## src/rtl/schwap_mem_pkg.sv

```systemverilog
// Shared types and defaults for the Schwap memory-side blocks.
package schwap_mem_pkg;

  localparam int unsigned DW_DEF = 16;
  localparam int unsigned AW_DEF = 16;

  typedef enum logic [2:0] {
    ST_IDLE   = 3'd0,
    ST_WAIT   = 3'd1,
    ST_ACCESS = 3'd2,
    ST_RESP   = 3'd3,
    ST_DONE   = 3'd4,
    ST_HOLD   = 3'd5
  } state_e;

  typedef enum logic {
    OP_READ  = 1'b0,
    OP_WRITE = 1'b1
  } op_e;

endpackage

```

## src/rtl/mem_wait_counter.sv

```systemverilog
// Loadable down-counter with a zero flag; saturates at zero.
module mem_wait_counter #(
  parameter int unsigned W = 4
) (
  input  logic         clk,
  input  logic         rst_n,
  input  logic         load,
  input  logic [W-1:0] load_val,
  input  logic         dec,
  output logic         zero
);

  logic [W-1:0] cnt;

  always_ff @(posedge clk or negedge rst_n) begin
    if (!rst_n) begin
      cnt <= '0;
    end else if (load) begin
      cnt <= load_val;
    end else if (dec && (cnt != '0)) begin
      cnt <= cnt - 1'b1;
    end
  end

  assign zero = (cnt == '0);

endmodule

```

## src/rtl/mem_responder.sv

```systemverilog
// Memory-side responder for the Schwap multicycle core: one RAM access per strobe.
// Optional MEM_RANGE_CHECK_EN adds mem_err and suppresses accesses at addr >= DEPTH.
module mem_responder
  import schwap_mem_pkg::*;
#(
  parameter int unsigned DW          = DW_DEF,
  parameter int unsigned AW          = AW_DEF,
  parameter int unsigned DEPTH       = 1024,
  parameter int unsigned WAIT_CYCLES = 0
) (
  input  logic          clk,
  input  logic          rst_n,
  input  logic          mem_read,
  input  logic          mem_write,
  input  logic [AW-1:0] addr,
  input  logic [DW-1:0] wdata,
  output logic [DW-1:0] rdata,
  output logic          mem_ready,
  output logic          busy,
  output logic          ram_en,
  output logic          ram_we,
  output logic [AW-1:0] ram_addr,
  output logic [DW-1:0] ram_wdata,
  input  logic [DW-1:0] ram_rdata
`ifdef MEM_RANGE_CHECK_EN
  ,
  output logic          mem_err
`endif
);

  if (WAIT_CYCLES > 15 || DEPTH == 0) begin : g_bad_cfg
    $error("mem_responder: WAIT_CYCLES must be 0..15 and DEPTH nonzero");
  end

  localparam logic [3:0] WAIT_LOAD = (WAIT_CYCLES == 0) ? 4'd0 : 4'(WAIT_CYCLES - 1);

  state_e state, state_nxt;
  op_e    op;
  logic   strobe;
  logic   capture;
  logic   wait_zero;
  logic   skip;

  assign strobe  = mem_read | mem_write;
  assign capture = (state == ST_IDLE) && strobe;

  mem_wait_counter #(.W(4)) u_wait (
    .clk      (clk),
    .rst_n    (rst_n),
    .load     (capture),
    .load_val (WAIT_LOAD),
    .dec      (state == ST_WAIT),
    .zero     (wait_zero)
  );

  always_comb begin
    state_nxt = state;
    case (state)
      ST_IDLE:   if (strobe) state_nxt = (WAIT_CYCLES > 0) ? ST_WAIT : ST_ACCESS;
      ST_WAIT:   if (wait_zero) state_nxt = ST_ACCESS;
      ST_ACCESS: state_nxt = (op == OP_WRITE) ? ST_DONE : ST_RESP;
      ST_RESP:   state_nxt = ST_DONE;
      ST_DONE:   state_nxt = strobe ? ST_HOLD : ST_IDLE;
      ST_HOLD:   if (!strobe) state_nxt = ST_IDLE;
      default:   state_nxt = ST_IDLE;
    endcase
  end

  always_ff @(posedge clk or negedge rst_n) begin
    if (!rst_n) begin
      state     <= ST_IDLE;
      op        <= OP_READ;
      ram_addr  <= '0;
      ram_wdata <= '0;
      rdata     <= '0;
    end else begin
      state <= state_nxt;
      if (capture) begin
        ram_addr  <= addr;
        ram_wdata <= wdata;
        op        <= mem_write ? OP_WRITE : OP_READ;
      end
      if (state == ST_RESP) begin
        rdata <= skip ? '0 : ram_rdata;
      end
    end
  end

`ifdef MEM_RANGE_CHECK_EN
  localparam logic [AW:0] DEPTH_L = (AW+1)'(DEPTH);

  // Out-of-range requests still walk the normal state sequence so timing is unchanged.
  always_ff @(posedge clk or negedge rst_n) begin
    if (!rst_n) begin
      skip <= 1'b0;
    end else if (capture) begin
      skip <= ({1'b0, addr} >= DEPTH_L);
    end
  end

  assign mem_err = mem_ready && skip;
`else
  assign skip = 1'b0;
`endif

  assign busy      = (state != ST_IDLE);
  assign mem_ready = (state == ST_DONE);
  assign ram_en    = (state == ST_ACCESS) && !skip;
  assign ram_we    = ram_en && (op == OP_WRITE);

endmodule

```

## config.mk

```make
export PLATFORM = asap7
export DESIGN_NAME = mem_responder
export DESIGN_NICKNAME = d
export VERILOG_FILES = /design/src/rtl/schwap_mem_pkg.sv /design/src/rtl/mem_wait_counter.sv /design/src/rtl/mem_responder.sv
export SDC_FILE = /design/constraint.sdc
export NUM_CORES = 1
export LEC_CHECK = 0
export ABC_CLOCK_PERIOD_IN_PS = 390
export BUFFER_PORTS_ARGS = -buffer_cell BUFx3_ASAP7_75t_R
export CAP_MARGIN = 10
export CORE_UTILIZATION = 40
export CORNER = TC
export DETAILED_ROUTE_END_ITERATION = 8
export PLACE_DENSITY = 0.71
export SETUP_SLACK_MARGIN = 50.0
export SYNTH_ARGS = -nofsm -noshare
export SYNTH_HDL_FRONTEND = slang
export SYNTH_HIERARCHICAL = 1
export SYNTH_MINIMUM_KEEP_SIZE = 0
export SYNTH_SLANG_ARGS = --single-unit
```

## constraint.sdc

```tcl
# times in ps, capacitances in fF
create_clock -name clk -period 390 [get_ports clk]
set_input_delay 78 -clock clk [delete_from_list [all_inputs] [get_ports clk]]
set_output_delay 78 -clock clk [all_outputs]
set_load 5 [all_outputs]
```

==> flow_metrics.tcl, run 1 <==
set metrics [dict create \
    synthFlopType "DFFASRHQNx1" \
    pwr-share-clk 0.073 \
    gp_congestion 0.5212 \
    synth_xor_area_frac 0 \
    avgRoutedWirePerCell_um 1.533 \
    cts_tree "done" \
    holdWs_ps 27.23 \
    grt_pass1_vias 2680 \
    p_per_area_nw_per_um2 19240 \
    synth_cell_types 25 \
    drive_gt1_frac 0.3262 \
    firstDrtPassIters 3 \
    htreeDepth 2 \
    grt_pass1_wl_um 1220 \
    p_sw_mw 0.4333 \
    synthesis.area_sq_um 38.26 \
    cts_root_buffer "BUFx2" \
    synth.top_cell.area_share 0.5549 \
    grt_start_max_net_pins 57 \
    r2r_cells 4 \
    synth_fa_ha_area_frac 0 \
    synth-seq-cells 56 \
    syn_inst 263 \
    drv_cap 0 \
    seq_power_share 0.350 \
    vias_per_cell 5.614 \
    post-route-min-period_ps 328.4 \
    period_share 0.8420 \
    synthTopCellsByArea "DFFASRHQNx1 55%, AO21x1 9.8%, NOR2x1 8.2%" \
    drt_iter0_drc 112 \
    final_util 0.5563 \
    max_freq_mhz 3045 \
    wl_m3_um 326 \
    wl_m2_um 284 \
    numPortBuffers 103 \
    num_io_pins 104 \
    critPathKind "flip-flop to output pin" \
    cts_made_buffers 5 \
    layout_commonest_cell "BUFx3" \
    p_int_mw 0.5497 \
    die_w_um 11.78 \
    fin_nets 471 \
    critPathCaptureType "output pin" \
    gr-usage-all-layers 0.06629 \
    placed_cell_area_sq_um 50.46 \
    die_height_um 11.78 \
    min_path_type "primary input to asynchronous set/reset pin" \
    worstSetupStartpointType "flip-flop" \
    dr_wl_m4_um 95 \
    synth_comb_area_leader "simple AND/OR/NAND/NOR gates" \
    synth.largest_area_cell "DFFASRHQNx1" \
    seq_area_frac_synth 0.5549 \
    finalSetupViolations 0 \
    critPathArrivalTime_ps 250 \
    avgSynthCellArea_sq_um 0.1455 \
    worstPathRequired_ps 312 \
    final_antenna_net_count 0 \
    hpwlAfterDp_um 564 \
    row_count 35 \
    diodes 0 \
    hold_viol 0 \
    area_growth_pct 33.57 \
    max-slew-margin-rel 0.4010 \
    clock_path_buffers 2 \
    cp_max_fo 9 \
    status "finished, final reports clean" \
    vias 2751 \
    wl_um 751 \
    cts_sinks 56 \
    final_area_sq_um 51.10 \
    worst_pin_slew_ps 191.7 \
    initial_core_util 0.4165 \
    skew_ps 6.478 \
    layout_common_cells "105 x BUFx3, 56 x INVx1, 56 x DFFASRHQNx1, 56 x TIEHIx1, 43 x AO21x1" \
    pwr-share-comb 0.577 \
    core_area_sq_um 91.85 \
    path_clk_slew_ps 49 \
    rsz0062_at_grt "no" \
    finalSetupTns_ps 0 \
    static-leakage-power_nw 33.36 \
    die_area_sq_um 138.7 \
    maxSlewViolCount 0 \
    drc_errors 0 \
    sw_frac_of_total 0.4408 \
    yosys_warnings 33 \
    async_flop_share 1.000 \
    vdd_drop_max_v 0.005793 \
    yosys.area_share.simple 0.1734 \
    hold_buffers 0 \
    grt_overflow 0 \
    clk_latency_ps 58 \
    synth_compound_area_frac 0.1570 \
]
## area by class of cell
type | instances | area (sq um)
inverter | 57 | 2.508
multi-input combinational | 132 | 12.64
sequential | 56 | 21.23
tap | 70 | 2.041
fill | 510 | 40.75
clock buffer | 7 | 0.5103
tie | 60 | 2.624
timing repair buffer | 107 | 9.448
clock inverter | 1 | 0.1021
## power groups by stage
stage / registers (mW) / clock network [mW] / logic [mW]
global placement: 0.349 / 0 / 0.565
detailed placement: 0.351 / 0 / 0.570
finish: 0.344 / 0.0713 / 0.568
floorplan: 0.339 / 0 / 0.450
global route: 0.350 / 0.0781 / 0.592
CTS: 0.344 / 0.0732 / 0.571
## path summary, 6_finish.rpt
| kind | startpoint | end | slack, ps |
|---|---|---|---|
| setup / recovery | state[1] | ram_we | 62 |
| hold reg to reg | rdata[2] | rdata[2] | 68 |
| hold / removal | rst_n | ram_wdata[5] | 27 |
| max in group asynchronous | rst_n | rdata[14] | 304 |
| min in group clk | addr[1] | ram_addr[1] | 29 |
| setup reg to reg | state[0] | ram_addr[3] | 98 |
## layer usage
metal  track usage  share of wire  vias to the layer above
M6               0              0                        0
M1               -              -                     1080
M4         0.03420           0.13                       52
M2          0.1503           0.38                     1448
M3          0.1205           0.43                      171
M7               0              0                        -
M5         0.02390          0.060                        0
## Yosys cell counts (2+ instances only)
master and instances:
INVx1 56, BUFx6f 3, NOR2x1 36, AO21x2 10
AO21x1 43, BUFx2 6, DFFASRHQNx1 56, BUFx12f 2
OR2x2 3, AND4x1 17, OA31x2 3, TIEHIx1 2
AND3x1 11, BUFx3 4
## metrics by stage
| stage | std cells | setup slack (ps) | power [mW] |
|---|---|---|---|
| after floorplan | 320 | 94.37 | 0.7893 |
| after global placement | 482 | 115.1 | 0.9143 |
| final | 490 | 61.61 | 0.9830 |
| after CTS | 490 | 56.96 | 0.9888 |
| after global routing | 490 | 50.30 | 1.020 |
| after detailed placement | 482 | 107.6 | 0.9203 |
## worst max-delay path, stage by stage, from the launching register on
cell and delay (ps):
DFFASRHQNx1 92, INVx1 23, AND3x1 32, AND2x2 23
BUFx3 23
## sequential cells by signal, indices dropped and copies added (netlist names)
| register | count |
|---|---|
| state | 3 |
| op | 1 |
| u_wait/cnt | 4 |
| rdata | 16 |
| ram_wdata | 16 |
| ram_addr | 16 |
## what timing repair did
item / in CTS / in global routing
setup endpoints to repair: 0 / 1
resized for setup: 0 / 1
setup buffers: 0 / 0
## kinds of logic after synthesis
group,after synthesis
DFF,56
AOI/OAI and AO/OA,60
other,3
buffers and inverters,72
and+or+nand+nor,72
(Power assumes the default switching activity.)
==> run 2, diff against run 1 <==
Settings changed: ABC_CLOCK_PERIOD_IN_PS 390 to 297, PLACE_DENSITY 0.71 to 0.73.
Clock period 390 ps to 297 ps, I/O delays scaled along.
==> run 2 against run 1 <==
Compared with the run above:
- first-iteration DRC count is 31% lower
- combinational power is 52% higher
- sequential power is 30% higher
- global-route usage is 0.21 points higher
- design area is 6.6% higher
==> flow_metrics.tcl, run 2 (synthesis results as in run 1) <==
set metrics [dict create \
    worstSetupStartpointType "flip-flop" \
    die_height_um 11.78 \
    num_io_pins 104 \
    max-slew-margin-rel 0.4210 \
    hold_depth 2 \
    skew_ps 7.050 \
    post-route-min-period_ps 295.3 \
    finalWorstSetupSlack_ps 1.709 \
    core_area_sq_um 91.85 \
    r2r-start "state[2]" \
    static-leakage-power_nw 38.87 \
    numPortBuffers 103 \
    finalSetupTns_ps 0 \
    max_freq_mhz 3386 \
    grt_start_max_net_pins 57 \
    drv_cap 0 \
    vias_per_cell 5.780 \
    r2r_setup_slack_ps 32 \
    period_share 0.9942 \
    die_area_sq_um 138.7 \
    cp_num_buf_inv 2 \
    finalSetupViolations 0 \
    reg.largest.list "ram_addr (16), ram_wdata (16), rdata (16)" \
    cts_made_buffers 5 \
    cts_root_buffer "BUFx2" \
    n_fill_cell 493 \
    clk_latency_ps 59 \
    initial_core_util 0.4165 \
    final_area_sq_um 54.46 \
    instances_no_fill 508 \
    status "finished, final reports clean" \
    fin_nets 490 \
    placed_cell_area_sq_um 51.07 \
    clock_path_buffers 2 \
    row_count 35 \
    path_clk_slew_ps 50 \
    critPathCaptureType "output pin" \
    avgRoutedWirePerCell_um 1.608 \
    worst_pin_slew_ps 185.3 \
    final_util 0.5929 \
    final_antenna_net_count 0 \
    wl_m2_um 294 \
    worstPathRequired_ps 238 \
    dr_wl_m4_um 113 \
    dp.cells 485 \
    area_growth_pct 42.34 \
    htreeDepth 2 \
    crit_path_cell_trace "BUFx6f -> AND3x4 -> AND2x4 -> BUFx6f" \
    hpwlAfterDp_um 562.5 \
    hold_buffers 0 \
    rr_endpoint "u_wait/cnt[2]" \
    rsz0062_at_grt "yes" \
    firstDrtPassIters 2 \
    grt_pass1_vias 2779 \
    gr-usage-all-layers 0.06839 \
    layout_common_cells "111 x BUFx3, 56 x DFFASRHQNx1, 56 x TIEHIx1" \
    vdd_drop_max_v 0.007489 \
    hold_end "ram_addr[8]" \
    worstHoldStart "addr[8]" \
    pre_cts_ws_ps 47.95 \
    diodes 0 \
    grt_overflow 0 \
    r2r_cells 7 \
    critPathKind "flip-flop to output pin" \
    gp_congestion 0.5192 \
    die_w_um 11.78 \
    wl_m3_um 364 \
    critical_path.max_stage_delay_ps 81 \
    highest_layer "M5" \
    cts_sinks 56 \
    p_per_area_nw_per_um2 25980 \
    drt_iter0_drc 77 \
    maxSlewViolCount 0 \
    drive_gt1_frac 0.3744 \
    critPathArrivalTime_ps 236 \
    path_common_cell "BUFx6f" \
    grt_pass1_wl_um 1250 \
    wl_um 817 \
    cp_max_fo 3 \
    cp_slowest_cell "DFFASRHQNx1" \
    holdWs_ps 9.066 \
    drc_errors 0 \
    finalPower_mw 1.415 \
    min_path_type "primary input to flip-flop" \
    layout_commonest_cell "BUFx3" \
    vias 2936 \
    cp_top_family "flip-flops" \
    cts_tree "done" \
    hold_viol 0 \
]
## run 2: what timing repair did
| action | 4_1_cts | 5_1_grt |
|---|---|---|
| setup buffers | 8 | 3 |
| gates resized for setup | 9 | 19 |
| endpoints found under the setup margin | 5 | 31 |
| cloned | 1 | 4 |
| pin swaps | 2 | 1 |
## run 2: report_power, final
| group | switching [mW] | internal [mW] |
|---|---|---|
| logic | 0.460 | 0.406 |
| registers | 0.0754 | 0.372 |
| clock network | 0.0676 | 0.0332 |
## run 2: routing by layer
metal / GRT usage / up-vias
M7: 0 / -
M6: 0 / 0
M5: 0.02511 / 0
M4: 0.03303 / 50
M3: 0.1277 / 205
M2: 0.1529 / 1563
M1: - / 1118
## run 2: final cells by class
class | instances | area [sq um] | area share
flip-flops and latches | 56 | 21.23 | 0.3898
multi-input cells | 133 | 13.34 | 0.2450
repair buffers | 125 | 11.94 | 0.2193
inverters | 57 | 2.624 | 0.04819
tie cells | 60 | 2.624 | 0.04819
well taps | 70 | 2.041 | 0.03748
clock buffers | 6 | 0.5686 | 0.01044
clock inverters | 1 | 0.08748 | 0.001606
## run 2: worst max-delay path by stage
stage / slack [ps] / depth (start not counted) / to / start
final: 2 / 4 / ram_we / state[2]
after global routing: -6 / 5 / ram_we / state[1]
after CTS: 8 / 5 / ram_we / state[1]
after detailed placement: 48 / 6 / u_wait/cnt[2] / state[0]
after global placement: 54 / 6 / u_wait/cnt[2] / state[0]
after floorplan: 34 / 9 / u_wait/cnt[0] / state[0]
==> run 3, diff against run 2 <==
Settings changed: RECOVER_POWER from default to 50, SKIP_CTS_REPAIR_TIMING from default to 1.
==> run 3 against run 2 <==
Compared with the run above:
- first-iteration DRC count decreased by 18%
- the flow now finishes with violations (negative setup slack)
- critical endpoint unchanged
- design area fell by 1.8%
- critical path depth is 1 higher
==> flow_metrics.tcl, run 3 (synthesis results as in run 1) <==
set metrics [dict create \
    vdd_drop_max_v 0.006883 \
    violations "negative setup slack" \
    firstDrtPassIters 3 \
    drc_errors 0 \
    initial_core_util 0.4165 \
    critPathKind "flip-flop to output pin" \
    critPathCaptureType "output pin" \
    hold_viol 0 \
    hold_depth 2 \
    cp.depth 5 \
    numPortBuffers 103 \
    post-route-min-period_ps 299.6 \
    max-slew-margin-rel 0.2142 \
    reg.largest.list "ram_addr (16), ram_wdata (16), rdata (16)" \
    crit_path_cell_trace "BUFx3 -> INVx2 -> AND3x4 -> AND2x4 -> BUFx6f" \
    vias 2822 \
    finalWorstSetupSlack_ps -2.554 \
    hpwlAfterDp_um 562.5 \
    num_io_pins 104 \
    maxSlewViolCount 0 \
    row_count 35 \
    gr-usage-all-layers 0.06545 \
    grt_pass1_wl_um 1202 \
    htreeDepth 2 \
    cp_num_buf_inv 3 \
    core_area_sq_um 91.85 \
    grt_overflow 0 \
    layout_commonest_cell "BUFx3" \
    area_growth_pct 39.82 \
    clk_latency_ps 59 \
    rsz0062_at_grt "yes" \
    gp_congestion 0.5192 \
    critical_path.max_stage_delay_ps 74 \
    drive_gt1_frac 0.3657 \
    die_w_um 11.78 \
    finalSetupViolations 1 \
    diodes 0 \
    cts_tree "done" \
    dp.cells 485 \
    static-leakage-power_nw 37.29 \
    grt_start_max_net_pins 57 \
    cts_made_buffers 5 \
    layout_common_cells "109 x BUFx3, 56 x DFFASRHQNx1, 56 x TIEHIx1" \
    drt_iter0_drc 63 \
    worst_pin_slew_ps 251.5 \
    min_path_type "primary input to flip-flop" \
    path_clk_slew_ps 49 \
    die_height_um 11.78 \
    cp_max_fo 7 \
    grt_pass1_vias 2678 \
    worstSetupStartpointType "flip-flop" \
    wl_um 780 \
    skew_ps 6.687 \
    p_per_area_nw_per_um2 25790 \
    final_util 0.5824 \
    drv_cap 0 \
    die_area_sq_um 138.7 \
    r2r_cells 6 \
    cp_top_family "flip-flops" \
    fin_nets 484 \
    worstPathRequired_ps 238 \
    cts_sinks 56 \
    cts_root_buffer "BUFx2" \
    max_freq_mhz 3338 \
    cp_slowest_cell "DFFASRHQNx1" \
    critPathArrivalTime_ps 240 \
    instances_no_fill 502 \
    status "complete, but fails checks" \
    avgRoutedWirePerCell_um 1.554 \
    pre_cts_ws_ps 47.95 \
    period_share 1.009 \
    clock_path_buffers 2 \
    vias_per_cell 5.622 \
    final_antenna_net_count 0 \
]
## run 3: cell count changes in the layout (fill, tap and decap cells not counted)
| cell | change |
|---|---|
| BUFx4f | -2 |
| INVx4 | +1 |
| INVx2 | -1 |
| BUFx6f | -2 |
| AND3x2 | +1 |
| BUFx3 | -2 |
| BUFx2 | +1 |
| AND3x4 | -1 |
| BUFx12f | -1 |
## run 3: per-layer routing
metal,vias to the layer above,GRT usage,part of all wire,wire length [um]
M7,-,0,0,0
M6,0,0,0,0
M5,0,0.02511,0.059,46
M4,52,0.03069,0.14,106
M3,192,0.1196,0.44,346
M2,1472,0.1494,0.36,280
M1,1106,-,-,-
## run 3: through the flow
step                      power [mW]  cell area (sq um)  hold slack (ps)  setup TNS (ps)
after floorplan                1.060              41.33            38.24               0
after global placement         1.222              51.07            70.51               0
after detailed placement       1.230              51.07            70.35               0
after CTS                      1.326              51.73            7.660          -20.30
after global routing           1.431              53.49            5.261          -12.54
final                          1.380              53.49            9.486          -2.554
## run 3: final cells by class
class / count / area (sq um)
Tie cell: 60 / 2.624
Tap cell: 70 / 2.041
Inverter: 57 / 2.654
Clock inverter: 1 / 0.08748
Fill cell: 497 / 38.36
Sequential cell: 56 / 21.23
Timing Repair Buffer: 119 / 11.05
Clock buffer: 6 / 0.5686
Multi-Input combinational cell: 133 / 13.24
## run 3: final timing paths
check	start	end	slack [ps]
max in group asynchronous	rst_n	u_wait/cnt[0]	200
worst min-delay path	addr[1]	ram_addr[1]	9
min in group asynchronous	rst_n	ram_wdata[4]	37
worst max-delay path	state[1]	ram_we	-3
worst min register to register	rdata[9]	rdata[9]	68
worst max register to register	state[0]	u_wait/cnt[2]	47
## run 3: worst register-to-register path, stage delays in order (launching register included)
cell and delay (ps):
DFFASRHQNx1 75, BUFx6f 28, INVx3 9, AND3x2 36
AND3x4 32, AND3x1 28, OA31x2 28
## run 3: power breakdown
part	internal [mW]	total, mW	switching [mW]
Combinational	0.382	0.832	0.450
Clock	0.0332	0.100	0.0672
Sequential	0.372	0.448	0.0754
Total	0.787	1.38	0.593
